Note: the PDK is modified. The flow below ran on ASAP7 with modified .lib files, in which the cells' delays, pin capacitances and power were randomly rescaled. The results are therefore not those of the original ASAP7. The other PDK files (.lef, .gds, wire RC) are unchanged.

===== src/rtl/fifo_disp_pkg.sv =====
// Shared constants for the FIFO status display: active-low {a..g} glyphs,
// blank pattern, digit count and default refresh divider.
package fifo_disp_pkg;

    localparam int NUM_DIGITS          = 8;
    localparam int DEFAULT_REFRESH_DIV = 100000;

    localparam logic [6:0] SEG_BLANK = 7'h7F;

    // Index is the hex value; bit 6 is segment a, bit 0 is segment g.
    localparam logic [6:0] SEG_GLYPH [16] = '{
        7'h01, 7'h4F, 7'h12, 7'h06,
        7'h4C, 7'h24, 7'h20, 7'h0F,
        7'h00, 7'h04, 7'h08, 7'h60,
        7'h31, 7'h42, 7'h30, 7'h38
    };

endpackage


===== src/rtl/hex_to_seg.sv =====
// Combinational hex nibble to active-low seven-segment {a..g} decoder.
module hex_to_seg
    import fifo_disp_pkg::*;
(
    input  logic [3:0] nibble,
    output logic [6:0] seg
);

    always_comb begin
        seg = SEG_GLYPH[nibble];
    end

endmodule


===== src/rtl/fifo_display_driver.sv =====
// Eight-digit multiplexed display of the last FIFO read byte and the full/empty flags.
// Define FIFO_DISP_COUNT_EN to build an 8-bit read counter shown on digits 5:4.
module fifo_display_driver
    import fifo_disp_pkg::*;
#(
    parameter int DSIZE       = 8,
    parameter int REFRESH_DIV = DEFAULT_REFRESH_DIV
) (
    input  logic             clk,
    input  logic             reset,
    input  logic [DSIZE-1:0] rdata,
    input  logic             rd_strobe,
    input  logic             wfull,
    input  logic             rempty,
    output logic             a,
    output logic             b,
    output logic             c,
    output logic             d,
    output logic             e,
    output logic             f,
    output logic             g,
    output logic [7:0]       anode
);

    localparam int              PW   = $clog2(REFRESH_DIV);
    localparam int              SW   = $clog2(NUM_DIGITS);
    localparam logic [PW-1:0]   LAST = PW'(REFRESH_DIV - 1);

    logic [PW-1:0] prescaler;
    logic [SW-1:0] scan_idx;
    logic [7:0]    capture;
    logic [6:0]    seg_q;
    logic [3:0]    nibble;
    logic          blank;
    logic [6:0]    glyph;

`ifdef FIFO_DISP_COUNT_EN
    logic [7:0]    read_count;
`endif

    // Digit mux: choose the nibble for the digit being scanned, or blank it.
    always_comb begin
        nibble = 4'h0;
        blank  = 1'b1;
        case (scan_idx)
            3'd0: begin nibble = capture[3:0]; blank = 1'b0; end
            3'd1: begin nibble = capture[7:4]; blank = 1'b0; end
`ifdef FIFO_DISP_COUNT_EN
            3'd4: begin nibble = read_count[3:0]; blank = 1'b0; end
            3'd5: begin nibble = read_count[7:4]; blank = 1'b0; end
`endif
            3'd6: begin nibble = 4'hE; blank = ~rempty; end
            3'd7: begin nibble = 4'hF; blank = ~wfull;  end
            default: ;
        endcase
    end

    hex_to_seg u_hex_to_seg (
        .nibble (nibble),
        .seg    (glyph)
    );

    always_ff @(posedge clk) begin
        if (reset) begin
            prescaler  <= '0;
            scan_idx   <= '0;
            capture    <= 8'h00;
            anode      <= 8'hFF;
            seg_q      <= SEG_BLANK;
`ifdef FIFO_DISP_COUNT_EN
            read_count <= 8'h00;
`endif
        end else begin
            if (prescaler == LAST) begin
                prescaler <= '0;
                scan_idx  <= scan_idx + 1'b1;
            end else begin
                prescaler <= prescaler + 1'b1;
            end
            if (rd_strobe) begin
                capture    <= rdata[7:0];
`ifdef FIFO_DISP_COUNT_EN
                read_count <= read_count + 8'd1;
`endif
            end
            // Outputs reflect the current scan index, so they trail it by one edge.
            anode <= ~(8'd1 << scan_idx);
            seg_q <= blank ? SEG_BLANK : glyph;
        end
    end

    assign {a, b, c, d, e, f, g} = seg_q;

endmodule


===== config.mk =====
export PLATFORM = asap7
export DESIGN_NAME = fifo_display_driver
export DESIGN_NICKNAME = d
export VERILOG_FILES = /design/src/rtl/fifo_disp_pkg.sv /design/src/rtl/hex_to_seg.sv /design/src/rtl/fifo_display_driver.sv
export SDC_FILE = /design/constraint.sdc
export NUM_CORES = 1
export LEC_CHECK = 0
export ABC_AREA = 0
export ABC_CLOCK_PERIOD_IN_PS = 385
export BC_NLDM_LIB_FILES = /design/modified/asap7sc7p5t_AO_RVT_FF_nldm_211120.lib /design/modified/asap7sc7p5t_INVBUF_RVT_FF_nldm_220122.lib /design/modified/asap7sc7p5t_OA_RVT_FF_nldm_211120.lib /design/modified/asap7sc7p5t_SIMPLE_RVT_FF_nldm_211120.lib /design/modified/asap7sc7p5t_SEQ_RVT_FF_nldm_220123.lib
export CAP_MARGIN = 20
export CORE_UTILIZATION = 45
export CORNER = BC
export CTS_CLUSTER_SIZE = 40
export DETAILED_ROUTE_END_ITERATION = 8
export DONT_BUFFER_PORTS = 1
export SLEW_MARGIN = 20
export SYNTH_ARGS = -nofsm -noshare
export SYNTH_HDL_FRONTEND = slang
export SYNTH_HIERARCHICAL = 1
export SYNTH_MINIMUM_KEEP_SIZE = 0
export SYNTH_SLANG_ARGS = --single-unit

===== constraint.sdc =====
# times in ps, capacitances in fF
create_clock -name clk -period 385 [get_ports clk]
set_input_delay 38.5 -clock clk [delete_from_list [all_inputs] [get_ports clk]]
set_output_delay 38.5 -clock clk [all_outputs]
set_load 10 [all_outputs]

===== asap7_excerpts/config.mk =====
# Some lines of asap7/config.mk
# A value set with ?= is a default, which the design's own settings replace.
export DONT_USE_CELLS          = *x1p*_ASAP7* *xp*_ASAP7*
export DONT_USE_CELLS          += SDF* ICG*
export IO_PLACER_H             ?= M4
export IO_PLACER_V             ?= M5
export MIN_ROUTING_LAYER       ?= M2
export MIN_CLK_ROUTING_LAYER   ?= M4
export MAX_ROUTING_LAYER       ?= M7

===== asap7_excerpts/tech.lef =====
# Some lines of asap7/lef/asap7_tech_1x_201209.lef
LAYER M1
  TYPE ROUTING ;
  DIRECTION VERTICAL ;
  PITCH 0.036 ;
  WIDTH 0.018 ;
END M1
LAYER M2
  TYPE ROUTING ;
  DIRECTION HORIZONTAL ;
  WIDTH 0.018 ;
  PITCH 0.045 0.036 ;
END M2
LAYER M3
  TYPE ROUTING ;
  DIRECTION VERTICAL ;
  PITCH 0.036 ;
  WIDTH 0.018 ;
END M3
LAYER M4
  TYPE ROUTING ;
  DIRECTION HORIZONTAL ;
  PITCH 0.048 ;
  WIDTH 0.024 ;
END M4
LAYER M5
  TYPE ROUTING ;
  DIRECTION VERTICAL ;
  PITCH 0.048 ;
  WIDTH 0.024 ;
END M5
LAYER M6
  TYPE ROUTING ;
  DIRECTION HORIZONTAL ;
  PITCH 0.064 ;
  WIDTH 0.032 ;
END M6
LAYER M7
  TYPE ROUTING ;
  DIRECTION VERTICAL ;
  PITCH 0.064 ;
  WIDTH 0.032 ;
  TYPE ROUTING ;
  DIRECTION VERTICAL ;
END M7
# Some lines of asap7/lef/asap7sc7p5t_28_R_1x_220121a.lef
SITE asap7sc7p5t
  CLASS CORE ;
  SIZE 0.054 BY 0.270 ;
END asap7sc7p5t

===== asap7_excerpts/setRC.tcl =====
# Some lines of asap7/setRC.tcl
# Resistance in kohm and capacitance in fF, per um of wire. Final timing uses extracted values instead.
set_layer_rc -layer M2 -resistance 4.62311E-02 -capacitance 1.84542E-01
set_layer_rc -layer M3 -resistance 3.63251E-02 -capacitance 1.53955E-01
set_layer_rc -layer M4 -resistance 2.03083E-02 -capacitance 1.89434E-01
set_layer_rc -layer M5 -resistance 1.93005E-02 -capacitance 1.71593E-01
set_layer_rc -layer M6 -resistance 1.18619E-02 -capacitance 1.76146E-01
set_layer_rc -layer M7 -resistance 1.25311E-02 -capacitance 1.47030E-01
set_wire_rc -signal -resistance 3.23151E-02 -capacitance 1.73323E-01
set_wire_rc -clock -resistance 5.13971E-02 -capacitance 1.44549E-01

===== asap7_excerpts/modified/cells.lib =====
/* modified .lib: these are not the original PDK's values */
/* An excerpt, not the whole library; the values are the modified ones that the flow read. Cells:
   for some kinds of gate, the type with the most total area after synthesis of run 1. Some cells of
   the worst setup path after synthesis of run 1 are included. Some of that path's arcs have their
   delay table, with only the index points near the path's slews and loads. Of an arc's conditions,
   only those that set its delay on the path are kept. The other tables are samples, cut to their
   first index points. Units and nominal conditions, the same in each file, are given once.
   Everything else is left out. */
/* /design/modified/asap7sc7p5t_AO_RVT_FF_nldm_211120.lib (modified) */
library (asap7sc7p5t_AO_RVT_FF_nldm_211120) {
  delay_model : table_lookup;
  capacitive_load_unit (1,ff);
  leakage_power_unit : "1pW";
  time_unit : "1ps";
  voltage_unit : "1V";
  nom_voltage : 0.77;
  lu_table_template (delay_template_7x7_x1) {
    variable_1 : input_net_transition;
    variable_2 : total_output_net_capacitance;
  }
  cell (AO21x1_ASAP7_75t_R) {
    area : 0.08748;
    leakage_power () {
      value : 110.72;
    }
    pin (Y) {
      direction : output;
      function : "(A1 * A2) + (B)";
      timing () {
        related_pin : "A1";
        timing_sense : positive_unate;
        timing_type : combinational;
        cell_rise (delay_template_7x7_x1) {
          index_1 ("5, 10, 20");
          index_2 ("0.72, 1.44, 2.88");
          values ( \
            "13.1669, 15.5959, 19.9466", \
            "14.1044, 16.5374, 20.8823", \
            "15.6567, 18.1341, 22.5253" \
          );
        }
      }
    }
    pin (A1) {
      direction : input;
      capacitance : 0.682009;
      rise_capacitance : 0.682009;
      fall_capacitance : 0.672757;
    }
    pin (A2) {
      direction : input;
      capacitance : 0.69759;
      rise_capacitance : 0.69759;
      fall_capacitance : 0.697401;
    }
    pin (B) {
      direction : input;
      capacitance : 0.697909;
      rise_capacitance : 0.6895;
      fall_capacitance : 0.697909;
    }
  }
}
/* /design/modified/asap7sc7p5t_INVBUF_RVT_FF_nldm_220122.lib (modified) */
library (asap7sc7p5t_INVBUF_RVT_FF_nldm_211120) {
  lu_table_template (delay_template_7x7_x1) {
    variable_1 : input_net_transition;
    variable_2 : total_output_net_capacitance;
  }
  cell (BUFx2_ASAP7_75t_R) {
    area : 0.0729;
    leakage_power () {
      value : 114.812;
    }
    pin (Y) {
      direction : output;
      function : "A";
    }
    pin (A) {
      direction : input;
      capacitance : 0.767466;
      rise_capacitance : 0.767466;
      fall_capacitance : 0.767019;
    }
  }
  cell (BUFx3_ASAP7_75t_R) {
    area : 0.08748;
    pin (Y) {
      direction : output;
      function : "A";
      timing () {
        related_pin : "A";
        timing_sense : positive_unate;
        timing_type : combinational;
        cell_fall (delay_template_7x7_x1) {
          index_1 ("10, 20, 40");
          index_2 ("5.76, 11.52, 23.04");
          values ( \
            "25.3546, 32.074, 44.7999", \
            "29.6744, 36.4118, 49.1274", \
            "36.44, 43.31, 56.086" \
          );
        }
      }
    }
    pin (A) {
      direction : input;
      capacitance : 0.922372;
      rise_capacitance : 0.922177;
      fall_capacitance : 0.922372;
    }
  }
  cell (INVx1_ASAP7_75t_R) {
    area : 0.04374;
    leakage_power () {
      value : 38.4871;
    }
    pin (Y) {
      direction : output;
      function : "!A";
      timing () {
        related_pin : "A";
        timing_sense : negative_unate;
        timing_type : combinational;
        cell_rise (delay_template_7x7_x1) {
          index_1 ("5, 10, 20");
          index_2 ("0.72, 1.44, 2.88");
          values ( \
            "9.0091, 12.4347, 19.1425", \
            "11.5729, 15.3517, 22.0294", \
            "15.2011, 20.2206, 28.13" \
          );
        }
      }
    }
    pin (A) {
      direction : input;
      capacitance : 0.902505;
      rise_capacitance : 0.902455;
      fall_capacitance : 0.902505;
    }
  }
}
/* /design/modified/asap7sc7p5t_OA_RVT_FF_nldm_211120.lib (modified) */
library (asap7sc7p5t_OA_RVT_FF_nldm_211120) {
  lu_table_template (delay_template_7x7_x1) {
    variable_1 : input_net_transition;
    variable_2 : total_output_net_capacitance;
  }
  power_lut_template (power_template_7x7_x1) {
    variable_1 : input_transition_time;
    variable_2 : total_output_net_capacitance;
  }
  cell (OA211x2_ASAP7_75t_R) {
    area : 0.11664;
    pin (Y) {
      direction : output;
      function : "(A1 * B * C) + (A2 * B * C)";
      timing () {
        related_pin : "C";
        timing_sense : positive_unate;
        timing_type : combinational;
        when : "(A1 * A2 * B)";
        cell_fall (delay_template_7x7_x1) {
          index_1 ("10, 20, 40, 80");
          index_2 ("1.44, 2.88");
          values ( \
            "54.1874, 59.7019", \
            "60.388, 65.9117", \
            "73.7969, 79.3244", \
            "96.5884, 102.47" \
          );
        }
      }
    }
    pin (A1) {
      direction : input;
      capacitance : 0.541166;
      rise_capacitance : 0.536639;
      fall_capacitance : 0.541166;
    }
    pin (A2) {
      direction : input;
      capacitance : 0.570419;
      rise_capacitance : 0.570067;
      fall_capacitance : 0.570419;
    }
    pin (B) {
      direction : input;
      capacitance : 0.437017;
      rise_capacitance : 0.437017;
      fall_capacitance : 0.430291;
    }
    pin (C) {
      direction : input;
      capacitance : 0.447261;
      rise_capacitance : 0.447261;
      fall_capacitance : 0.439142;
    }
  }
  cell (OA21x2_ASAP7_75t_R) {
    area : 0.10206;
    pin (Y) {
      direction : output;
      function : "(A1 * B) + (A2 * B)";
      timing () {
        related_pin : "A1";
        timing_sense : positive_unate;
        timing_type : combinational;
        cell_fall (delay_template_7x7_x1) {
          index_1 ("10, 20, 40");
          index_2 ("1.44, 2.88, 5.76, 11.52");
          values ( \
            "34.1251, 38.8132, 46.601, 60.2963", \
            "38.2814, 42.955, 50.6858, 64.2662", \
            "44.8514, 49.6768, 57.6516, 71.549" \
          );
        }
      }
    }
    pin (A1) {
      direction : input;
      capacitance : 0.618357;
      rise_capacitance : 0.61012;
      fall_capacitance : 0.618357;
    }
    pin (A2) {
      direction : input;
      capacitance : 0.64849;
      rise_capacitance : 0.64849;
      fall_capacitance : 0.648421;
    }
    pin (B) {
      direction : input;
      capacitance : 0.636321;
      rise_capacitance : 0.636321;
      fall_capacitance : 0.629252;
    }
  }
  cell (OAI21x1_ASAP7_75t_R) {
    area : 0.11664;
    leakage_power () {
      value : 117.215;
    }
    pin (Y) {
      direction : output;
      function : "(!A1 * !A2) + (!B)";
      internal_power () {
        related_pin : "B";
        when : "(!A1 * A2)";
        rise_power (power_template_7x7_x1) {
          index_1 ("5, 10, 20");
          index_2 ("0.72, 1.44, 2.88");
          values ( \
            "0.475231, 0.48442, 0.4972", \
            "0.464222, 0.469767, 0.481483", \
            "0.464353, 0.468561, 0.472946" \
          );
        }
      }
    }
    pin (A1) {
      direction : input;
      capacitance : 1.23921;
      rise_capacitance : 1.23921;
      fall_capacitance : 1.22492;
    }
    pin (A2) {
      direction : input;
      capacitance : 1.07892;
      rise_capacitance : 1.07761;
      fall_capacitance : 1.07892;
    }
    pin (B) {
      direction : input;
      capacitance : 1.37889;
      rise_capacitance : 1.37827;
      fall_capacitance : 1.37889;
    }
  }
}
/* /design/modified/asap7sc7p5t_SIMPLE_RVT_FF_nldm_211120.lib (modified) */
library (asap7sc7p5t_SIMPLE_RVT_FF_nldm_250407) {
  lu_table_template (delay_template_7x7) {
    variable_1 : input_net_transition;
    variable_2 : total_output_net_capacitance;
  }
  power_lut_template (power_template_7x7) {
    variable_1 : input_transition_time;
    variable_2 : total_output_net_capacitance;
  }
  cell (AND3x1_ASAP7_75t_R) {
    area : 0.08748;
    cell_leakage_power : 88.9856;
    leakage_power () {
      value : 88.9856;
    }
    pin (Y) {
      direction : output;
      function : "(A * B * C)";
      timing () {
        related_pin : "A";
        timing_sense : positive_unate;
        timing_type : combinational;
        cell_rise (delay_template_7x7) {
          index_1 ("5, 10");
          index_2 ("0.72, 1.44");
          values ( \
            "21.8068, 25.3509", \
            "23.5453, 27.0697" \
          );
        }
      }
    }
    pin (A) {
      direction : input;
      capacitance : 0.783986;
      rise_capacitance : 0.782906;
      fall_capacitance : 0.783986;
    }
    pin (B) {
      direction : input;
      capacitance : 0.734936;
      rise_capacitance : 0.734936;
      fall_capacitance : 0.721531;
    }
    pin (C) {
      direction : input;
      capacitance : 0.7745;
      rise_capacitance : 0.7745;
      fall_capacitance : 0.760174;
    }
  }
  cell (MAJx2_ASAP7_75t_R) {
    area : 0.13122;
    cell_leakage_power : 137.678;
    leakage_power () {
      value : 137.678;
    }
    pin (Y) {
      direction : output;
      function : "(A * B) + (A * C) + (B * C)";
      timing () {
        related_pin : "A";
        timing_sense : positive_unate;
        timing_type : combinational;
        cell_rise (delay_template_7x7) {
          index_1 ("5, 10, 20");
          index_2 ("1.44, 2.88");
          values ( \
            "23.6116, 27.2646", \
            "25.6637, 29.3111", \
            "29.7231, 33.3596" \
          );
        }
      }
    }
    pin (A) {
      direction : input;
      capacitance : 0.81851;
      rise_capacitance : 0.81851;
      fall_capacitance : 0.818131;
    }
    pin (B) {
      direction : input;
      capacitance : 1.55087;
      rise_capacitance : 1.53717;
      fall_capacitance : 1.55087;
    }
    pin (C) {
      direction : input;
      capacitance : 1.33555;
      rise_capacitance : 1.33239;
      fall_capacitance : 1.33555;
    }
  }
  cell (NAND2x1_ASAP7_75t_R) {
    area : 0.08748;
    cell_leakage_power : 80.3251;
    leakage_power () {
      value : 80.3251;
    }
    pin (Y) {
      direction : output;
      function : "(!A) + (!B)";
      timing () {
        related_pin : "A";
        timing_sense : negative_unate;
        timing_type : combinational;
        cell_rise (delay_template_7x7) {
          index_1 ("5, 10");
          index_2 ("0.72, 1.44");
          values ( \
            "10.5467, 13.2698", \
            "12.7758, 15.5152" \
          );
        }
      }
      internal_power () {
        related_pin : "B";
        rise_power (power_template_7x7) {
          index_1 ("5, 10, 20");
          index_2 ("0.72, 1.44");
          values ( \
            "0.258992, 0.283162", \
            "0.236216, 0.257186", \
            "0.228164, 0.240709" \
          );
        }
      }
    }
    pin (A) {
      direction : input;
      capacitance : 1.21925;
      rise_capacitance : 1.21925;
      fall_capacitance : 1.1812;
    }
    pin (B) {
      direction : input;
      capacitance : 1.22102;
      rise_capacitance : 1.2192;
      fall_capacitance : 1.22102;
    }
  }
  cell (NOR3x1_ASAP7_75t_R) {
    area : 0.16038;
    cell_leakage_power : 53.3354;
    leakage_power () {
      value : 53.3354;
    }
    pin (Y) {
      direction : output;
      function : "(!A * !B * !C)";
      timing () {
        related_pin : "A";
        timing_sense : negative_unate;
        timing_type : combinational;
        cell_rise (delay_template_7x7) {
          index_1 ("5, 10, 20");
          index_2 ("0.72, 1.44, 2.88");
          values ( \
            "10.937, 14.302, 20.7711", \
            "13.1583, 16.5684, 23.0557", \
            "15.9647, 20.4537, 27.893" \
          );
        }
      }
    }
    pin (A) {
      direction : input;
      capacitance : 1.42088;
      rise_capacitance : 1.42088;
      fall_capacitance : 1.41621;
    }
    pin (B) {
      direction : input;
      capacitance : 1.38253;
      rise_capacitance : 1.33375;
      fall_capacitance : 1.38253;
    }
    pin (C) {
      direction : input;
      capacitance : 1.34363;
      rise_capacitance : 1.28954;
      fall_capacitance : 1.34363;
    }
  }
  cell (OR3x1_ASAP7_75t_R) {
    area : 0.08748;
    cell_leakage_power : 99.0171;
    leakage_power () {
      value : 99.0171;
    }
    pin (Y) {
      direction : output;
      function : "(A) + (B) + (C)";
    }
    pin (A) {
      direction : input;
      capacitance : 0.673306;
      rise_capacitance : 0.673306;
      fall_capacitance : 0.672041;
    }
    pin (B) {
      direction : input;
      capacitance : 0.631583;
      rise_capacitance : 0.619504;
      fall_capacitance : 0.631583;
    }
    pin (C) {
      direction : input;
      capacitance : 0.665656;
      rise_capacitance : 0.652158;
      fall_capacitance : 0.665656;
    }
  }
  cell (OR5x1_ASAP7_75t_R) {
    area : 0.11664;
    pin (Y) {
      direction : output;
      function : "(A) + (B) + (C) + (D) + (E)";
      timing () {
        related_pin : "A";
        timing_sense : positive_unate;
        timing_type : combinational;
        cell_fall (delay_template_7x7) {
          index_1 ("20, 40");
          index_2 ("0.72, 1.44");
          values ( \
            "41.0784, 45.691", \
            "48.3212, 53.0168" \
          );
        }
      }
      timing () {
        related_pin : "D";
        timing_sense : positive_unate;
        timing_type : combinational;
        cell_fall (delay_template_7x7) {
          index_1 ("20, 40");
          index_2 ("0.72, 1.44");
          values ( \
            "48.723, 53.329", \
            "52.7685, 57.4164" \
          );
        }
      }
    }
    pin (A) {
      direction : input;
      capacitance : 0.58436;
      rise_capacitance : 0.58436;
      fall_capacitance : 0.582399;
    }
    pin (B) {
      direction : input;
      capacitance : 0.538152;
      rise_capacitance : 0.526417;
      fall_capacitance : 0.538152;
    }
    pin (C) {
      direction : input;
      capacitance : 0.536088;
      rise_capacitance : 0.523783;
      fall_capacitance : 0.536088;
    }
    pin (D) {
      direction : input;
      capacitance : 0.536506;
      rise_capacitance : 0.523245;
      fall_capacitance : 0.536506;
    }
    pin (E) {
      direction : input;
      capacitance : 0.578498;
      rise_capacitance : 0.564393;
      fall_capacitance : 0.578498;
    }
  }
  cell (XNOR2x2_ASAP7_75t_R) {
    area : 0.16038;
    cell_leakage_power : 189.869;
    leakage_power () {
      value : 189.869;
    }
    pin (Y) {
      direction : output;
      function : "(A * B) + (!A * !B)";
      timing () {
        related_pin : "A";
        timing_sense : non_unate;
        timing_type : combinational;
        cell_rise (delay_template_7x7) {
          index_1 ("5, 10, 20");
          index_2 ("1.44, 2.88, 5.76");
          values ( \
            "33.1765, 36.8043, 43.3176", \
            "35.0251, 38.6616, 45.1683", \
            "38.2606, 41.8925, 48.416" \
          );
        }
      }
    }
    pin (A) {
      direction : input;
      capacitance : 1.0606;
      rise_capacitance : 1.05431;
      fall_capacitance : 1.0606;
    }
    pin (B) {
      direction : input;
      capacitance : 0.994053;
      rise_capacitance : 0.994053;
      fall_capacitance : 0.899853;
    }
  }
}
/* /design/modified/asap7sc7p5t_SEQ_RVT_FF_nldm_220123.lib (modified) */
library (asap7sc7p5t_SEQ_RVT_FF_nldm_220123) {
  lu_table_template (delay_template_7x7) {
    variable_1 : input_net_transition;
    variable_2 : total_output_net_capacitance;
  }
  power_lut_template (passive_power_template_7x1) {
    variable_1 : input_transition_time;
  }
  cell (DFFHQNx1_ASAP7_75t_R) {
    area : 0.2916;
    leakage_power () {
      value : 174.81;
    }
    pin (QN) {
      direction : output;
      function : "IQN";
      timing () {
        related_pin : "CLK";
        timing_sense : non_unate;
        timing_type : rising_edge;
        cell_fall (delay_template_7x7) {
          index_1 ("5, 10");
          index_2 ("2.88, 5.76");
          values ( \
            "51.9569, 63.0319", \
            "53.8687, 64.9425" \
          );
        }
      }
    }
    pin (CLK) {
      direction : input;
      capacitance : 0.53767;
      rise_capacitance : 0.532972;
      fall_capacitance : 0.53767;
      internal_power () {
        when : "(!D * !QN)";
        fall_power (passive_power_template_7x1) {
          index_1 ("5, 10, 20");
          values ( \
            "0.70074, 0.695084, 0.69005" \
          );
        }
      }
    }
    pin (D) {
      direction : input;
      capacitance : 0.639991;
      rise_capacitance : 0.639991;
      fall_capacitance : 0.637834;
    }
    ff (IQN,IQNN) {
      clocked_on : "CLK";
      next_state : "!D";
    }
  }
}

# results with the modified .lib
The excerpt's cells in the synthesized netlist of run 1
{ "synth_cells_by_type": {"columns": ["lib_cell", "n", "area_um2"], "rows": [
  ["DFFHQNx1", 43, 12.539],
  ["OAI21x1", 13, 1.516],
  ["NAND2x1", 17, 1.487],
  ["OR3x1", 17, 1.487],
  ["AO21x1", 16, 1.400],
  ["OA211x2", 12, 1.400],
  ["AND3x1", 14, 1.225],
  ["INVx1", 26, 1.137],
  ["OR5x1", 5, 0.583],
  ["BUFx2", 5, 0.364],
  ["NOR3x1", 2, 0.321],
  ["XNOR2x2", 2, 0.321],
  ["BUFx3", 3, 0.262],
  ["OA21x2", 2, 0.204],
  ["MAJx2", 1, 0.131],
  ["other types (22)", 50, 5.103],
  ["all cells", 228, 29.481]
]} }

Slew, load and delay along the worst setup path after synthesis of run 1
No wires, ideal clock.
{ "synth_path_start": {"path_kind": "flip-flop to flip-flop", "launch_clock_arrival_ps": 0.0} }
{ "synth_path_arcs": {"columns": ["lib_cell", "arc", "edge_in_out", "input_transition_ps", "fanout", "load_fF", "cell_delay_ps", "out_arrival_ps"], "rows": [
  ["DFFHQNx1", "CLK->QN", "rise->fall", 0.0, 5, 4.12, 54.8, 54.8],
  ["OR5x1", "A->Y", "fall->fall", 38.2, 1, 0.92, 49.0, 103.8],
  ["BUFx3", "A->Y", "fall->fall", 18.5, 9, 7.18, 30.7, 134.5],
  ["OR5x1", "D->Y", "fall->fall", 21.3, 1, 0.92, 50.3, 184.8],
  ["BUFx3", "A->Y", "fall->fall", 18.5, 8, 6.65, 30.1, 214.8],
  ["OA21x2", "A1->Y", "fall->fall", 20.1, 5, 3.31, 44.1, 259.0],
  ["OA211x2", "C->Y", "fall->fall", 25.1, 1, 0.64, 60.7, 319.7]
]} }
{ "synth_capture": {"t_arrival_ps": 319.7, "required_time_ps": 369.3, "path_slack_ps": 49.6} }

# results with the modified .lib
==> qor.yml, run 1 <==
drtPass1Iterations: 2
worst_setup_path_start_kind: "flip-flop"
syn_area_um2: 29.5
die_y_um: 10.1
async_flop_share: 0
rows: 29
slew_violations: 0
grt_max_degree: 17
finalSetupViolCount: 0
dp_hpwl_um: 321
cp_max_fo: 9
design_area_um2: 31.8
top_level_ports: 28
grt_pass1_wl_um: 725
postSynthCellCount: 228
synthToLayoutAreaGrowth_pct: 7.96
max_freq_ghz: 2.88
end_kind: "flip-flop"
routed_wl_um: 440
worst-setup-path-type: "flip-flop to flip-flop"
leakage_nw: 24.7
cts_setup_buffers: 0
wire_per_inst_um: 1.49
dieArea_um2: 102
vias: 1871
clkSinkCount: 43
synth_nets: 241
cts_tree: "built"
finalPower_mw: 0.310
path_clk_slew_ps: 38
initial_core_util: 0.468
clk_latency_ps: 59
overflow: 0
synthFlopType: "DFFHQNx1"
ant_nets: 0
drtIter0Drc: 43
cts-root-buf: "BUFx2"
hold_viol_final: 0
synth_warnings: 33
drv_cap: 0
worstPathRequired_ps: 442
yosysTopAreaCell: "DFFHQNx1"
worst_pin_slew_ps: 173
cts_buffers: 5
relSlewSlack: 0.459
htreeDepth: 2
vias_per_cell: 6.32
fin_setup_tns_ps: 0
drive_above_1_share: 0.311
grt_pass1_vias: 1688
dr_wl_m3_um: 194
ys_types: 37
synthTopCellsByCount: "DFFHQNx1, INVx1, NAND2x1, OR3x1, AO21x1"
track_usage: 0.0552
worstPathArrival_ps: 404
wl_m4_um: 35
clock_path_buffers: 2
fin_skew_ps: 5.24
crit_chain: "INVx1 -> OAI21x1 -> AO21x1 -> INVx6 -> AND2x4 -> AO32x1 -> AO21x2 -> OR3x1"
drc_errors: 0
ys_ff_latch: 43
min_period_ps: 347
yosys.area.top_type_share: 0.425
status: "complete, no violations"
dpl_cell_area_um2: 30.7
seq_area_frac_synth: 0.425
avgSynthCellArea_um2: 0.129
rsz0062_at_grt: "false"
m2Wirelength_um: 198
ir_drop_mv: 2.09
place.gp.congestion: 0.517
diodes: 0
hp-class: "primary input to flip-flop"
finalNetCount: 252
synth_most_common_cell: "DFFHQNx1"
port_buffers: 0
die_width_um: 10.1
core-area_um2: 63.0
critPathMaxStageDelay_ps: 69
min_period_over_period: 0.901
p_per_area_nw_per_um2: 9750
critPathSlowestCell: "DFFHQNx1"
netlist_top_cells_area: "DFFHQNx1, OAI21x1, NAND2x1"
[per-layer routing]
layer | track usage | vias up | part of all wire
M6 | 0 | 0 | 0
M2 | 0.127 | 1005 | 0.45
M7 | 0 | - | 0
M1 | - | 794 | -
M4 | 0.0288 | 14 | 0.080
M3 | 0.0982 | 58 | 0.44
M5 | 0.0182 | 0 | 0.025
[cell usage in the layout (no fill, tap or decap), types with 2 or more instances in the layout]
cell type,count
OR4x1,2
BUFx2,16
XOR2x2,2
OR3x1,17
OR2x2,13
BUFx3,3
OR3x2,3
NAND2x1,17
INVx1,26
OR4x2,2
DFFHQNx1,43
NOR2x1,3
OA21x2,2
OAI21x1,13
OA211x2,12
XNOR2x2,2
OR2x4,2
AO21x1,16
NOR3x1,2
AND2x2,9
AND3x1,14
OR5x1,5
[what timing repair did]
item,4_1_cts,5_1_grt
hold endpoints to repair,16,0
resized for setup,0,0
hold buffers,10,0
[cells by family after synthesis]
logic type | count (synthesis) | synth area share
and+or+nand+nor | 93 | 0.298
AOI/OAI and AO/OA | 48 | 0.174
DFF | 43 | 0.425
buffers and inverters | 39 | 0.0762
xor gates and xnor gates | 4 | 0.0218
adders and majority gates | 1 | 0.00445
[final cells by class]
class,count,area (um^2)
tap,58,1.69
inverter,30,1.47
timing repair buffer,13,0.991
sequential,43,12.5
multi-input combinational,146,14.7
clock buffer,6,0.437
fill,332,31.2
[flip-flops by register name, indices dropped and copies added, names as in the netlist]
register	cells
scan_idx	3
anode	8
capture	8
prescaler	17
seg_q	7
[where the power goes]
group          leakage (nW)  internal (mW)  total (mW)  switching (mW)
clock network         0.344         0.0358      0.0880          0.0522
logic                  16.7         0.0227      0.0511          0.0284
registers              7.65          0.167       0.171         0.00420
total                  24.7          0.225       0.310          0.0848
[critical path, delay by kind of cell, from the launching register on]
| kind | cells | cell delay (ps) |
|---|---|---|
| AOI/OAI and AO/OA | 4 | 134 |
| and+or+nand+nor | 2 | 59 |
| DFF | 1 | 69 |
| buffers and inverters | 2 | 81 |
[path summary, 6_finish.rpt]
kind              depth (start not counted)                 endpoint                      from  slack (ps)
setup / recovery                          8      seg_q[6]$_SDFF_PP1_  scan_idx[0]$_SDFFE_PP0P_          38
setup reg to reg                          8      seg_q[6]$_SDFF_PP1_  scan_idx[0]$_SDFFE_PP0P_          38
hold reg to reg                           2  prescaler[4]$_SDFF_PP0_   prescaler[4]$_SDFF_PP0_          65
hold / removal                            2  capture[7]$_SDFFE_PP0P_                  rdata[7]          17
[per-stage QoR]
stage	instances	hold WS, ps	setup slack (ps)	utilization
finish	296	17.3	38.1	0.505
global route	296	14.3	28.1	0.505
CTS	296	15.9	39.1	0.505
detailed placement	280	52.5	37.7	0.487
global placement	280	52.2	43.3	0.487
floorplan	228	60.4	49.6	-
(Power assumes the default switching activity.)
==> inputs of run 2 (changes only) <==
--- a/config.mk
+++ b/config.mk
@@ -5,7 +5,6 @@
 export SDC_FILE = /design/constraint.sdc
 export NUM_CORES = 1
 export LEC_CHECK = 0
-export ABC_AREA = 0
 export ABC_CLOCK_PERIOD_IN_PS = 385
 export BC_NLDM_LIB_FILES = /design/modified/asap7sc7p5t_AO_RVT_FF_nldm_211120.lib /design/modified/asap7sc7p5t_INVBUF_RVT_FF_nldm_220122.lib /design/modified/asap7sc7p5t_OA_RVT_FF_nldm_211120.lib /design/modified/asap7sc7p5t_SIMPLE_RVT_FF_nldm_211120.lib /design/modified/asap7sc7p5t_SEQ_RVT_FF_nldm_220123.lib
 export CAP_MARGIN = 20
==> constraint.sdc (replaced) <==
# times in ps, capacitances in fF
create_clock -name clk -period 385 [get_ports clk]
set_input_delay 19.25 -clock clk [delete_from_list [all_inputs] [get_ports clk]]
set_output_delay 19.25 -clock clk [all_outputs]
set_load 10 [all_outputs]
# results with the modified .lib
==> run 2 against run 1 <==
Design area grew 2.1%; sequential share of layout area is 0.80 points lower; via count increased by 0.21%; worst hold slack got worse by 11 ps; sequential power hardly changed; first-iteration DRC count fell by 49%; total power is 1.4% higher; clock power about the same; wire length fell by 1.1%; worst setup slack worse by 5.7 ps; largest power group unchanged.
==> qor.yml, run 2 (synthesized netlist as in run 1, its figures left out) <==
diodes: 0  # unchanged
cts_resized: 0  # unchanged
drv_cap: 0  # unchanged
end_kind: "flip-flop"  # unchanged
layout_common_cells: "DFFHQNx1, INVx1, BUFx2"  # was DFFHQNx1, INVx1, NAND2x1, OR3x1
drive_above_1_share: 0.336  # was 0.311
critPathSlowestCell: "DFFHQNx1"  # unchanged
rr_worst_depth: 9  # was 8
die_width_um: 10.1  # unchanged
fill_cells: 340  # was 332
routed_wl_um: 435  # was 440 um
grt_pass1_wl_um: 731  # was 725 um
max_freq_ghz: 2.84  # was 2.88 GHz
cts_buffers: 5  # unchanged
holdWs_ps: 6.47  # was 17.3 ps
track_usage: 0.0555  # was 0.0552
clkSinkCount: 43  # unchanged
dieArea_um2: 102  # unchanged
slew_violations: 0  # unchanged
r2r_slack_ps: 32  # was 38 ps
hold_depth: 3  # was 2
min_period_over_period: 0.916  # was 0.901
worstPathArrival_ps: 416  # was 404 ps
critPathMaxStageDelay_ps: 69  # about the same
crit_cells: 9  # was 8
cts-root-buf: "BUFx2"  # unchanged
port_buffers: 0  # unchanged
grt_pass1_vias: 1719  # was 1688
cts_setup_buffers: 0  # unchanged
top_level_ports: 28  # unchanged
vias: 1875  # was 1871
path_clk_slew_ps: 37  # was 38 ps
worstPathRequired_ps: 449  # was 442 ps
ir_drop_mv: 2.09  # about the same
layout_commonest_cell: "DFFHQNx1"  # unchanged
drc_errors: 0  # unchanged
leakage_nw: 25.3  # was 24.7 nW
hold_viol_final: 0  # unchanged
finalSetupViolCount: 0  # unchanged
cts_tree: "built"  # unchanged
rsz0062_at_grt: "false"  # unchanged
wire_per_inst_um: 1.43  # was 1.49 um
status: "complete, no violations"  # unchanged
cp_max_fo: 8  # was 9
drtIter0Drc: 22  # was 43
finalNetCount: 261  # was 252
top_regs: "prescaler (17), anode (8), capture (8)"  # unchanged
vias_per_cell: 6.15  # was 6.32
core-area_um2: 63.0  # unchanged
clk_latency_ps: 59  # about the same
worst-path-buf-inv: 2  # unchanged
crit_path_frequent_cell: "AO21x1"
cp_top_family: "compound AO/OA/AOI/OAI gates"  # unchanged
die_y_um: 10.1  # unchanged
hp-class: "primary input to flip-flop"  # unchanged
ant_nets: 0  # unchanged
dp_hpwl_um: 321  # unchanged
clock_path_buffers: 2  # unchanged
initial_core_util: 0.468  # unchanged
largest_reg_flops: 17  # unchanged
min_period_ps: 353  # was 347 ps
rows: 29  # unchanged
fin_setup_tns_ps: 0  # unchanged
worst_setup_path_start_kind: "flip-flop"  # unchanged
largest-register: "prescaler"  # unchanged
drtPass1Iterations: 3  # was 2
htreeDepth: 2  # unchanged
design_area_um2: 32.5  # was 31.8 um^2
overflow: 0  # unchanged
place.gp.congestion: 0.517  # unchanged
fin_skew_ps: 4.95  # was 5.24 ps
p_per_area_nw_per_um2: 9680  # was 9750 nW/um^2
relSlewSlack: 0.457  # was 0.459
dpl_cell_area_um2: 30.7  # unchanged
crit_chain: "INVx1 -> OAI21x1 -> AO21x1 -> NOR2x1 -> AND3x1 -> AO21x1 -> AO21x1 -> OR3x1 -> BUFx2"  # was INVx1 -> OAI21x1 -> AO21x1 -> INVx6 -> AND2x4 -> AO32x1 -> AO21x2 -> OR3x1
synthToLayoutAreaGrowth_pct: 10.2  # was 7.96%
worst-setup-path-type: "flip-flop to flip-flop"  # unchanged
grt_max_degree: 17  # unchanged
worst_pin_slew_ps: 174  # was 173 ps
run 2: cell types whose count changed in the layout (fill, tap and decap cells not counted):
cell,before,now
BUFx2,16,25
run 2: layer usage:
layer	up-vias	global-route usage	routed length [um]
M4	14	0.0288	36
M5	0	0.0186	12
M3	60	0.0976	187
M2	989	0.129	199
M7	-	0	0
M6	0	0	0
M1	812	-	-
run 2: stage by stage:
| step | utilization | power (mW) | worst slack, ps | instances |
|---|---|---|---|---|
| after floorplan | - | 0.224 | 49.6 | 228 |
| after global placement | 0.487 | 0.224 | 43.3 | 280 |
| after detailed placement | 0.487 | 0.224 | 37.7 | 280 |
| after CTS | 0.516 | 0.317 | 32.2 | 305 |
| after global routing | 0.516 | 0.323 | 16.1 | 305 |
| final | 0.516 | 0.315 | 32.4 | 305 |
run 2: final timing paths:
| check | start | endpoint |
|---|---|---|
| hold reg to reg | prescaler[4]$_SDFF_PP0_ | prescaler[4]$_SDFF_PP0_ |
| setup / recovery | scan_idx[0]$_SDFFE_PP0P_ | seg_q[3]$_SDFF_PP1_ |
| setup reg to reg | scan_idx[0]$_SDFFE_PP0P_ | seg_q[3]$_SDFF_PP1_ |
| hold / removal | wfull | seg_q[6]$_SDFF_PP1_ |
run 2: area by class of cell:
cell class / count / area [um^2] / area share
Multi-Input combinational cell: 146 / 14.7 / 0.452
Inverter: 30 / 1.47 / 0.0453
Tap cell: 58 / 1.69 / 0.0521
Timing Repair Buffer: 22 / 1.65 / 0.0507
Clock buffer: 6 / 0.437 / 0.0135
Sequential cell: 43 / 12.5 / 0.386
run 2: worst min-delay path, cell delays in order:
cell and delay, ps:
AO21x1 13, AOI21x1 16, OR3x1 33
run 2: where the power goes:
group,leakage [nW],switching [mW],internal [mW]
clock,0.344,0.0522,0.0358
combinational,17.3,0.0291,0.0262
sequential,7.65,0.00423,0.167
total,25.3,0.0856,0.229
run 2: timing repair:
item | CTS | global route
endpoints found under the setup margin | 0 | 0
hold endpoints to repair | 19 | 0
hold buffers | 19 | 0
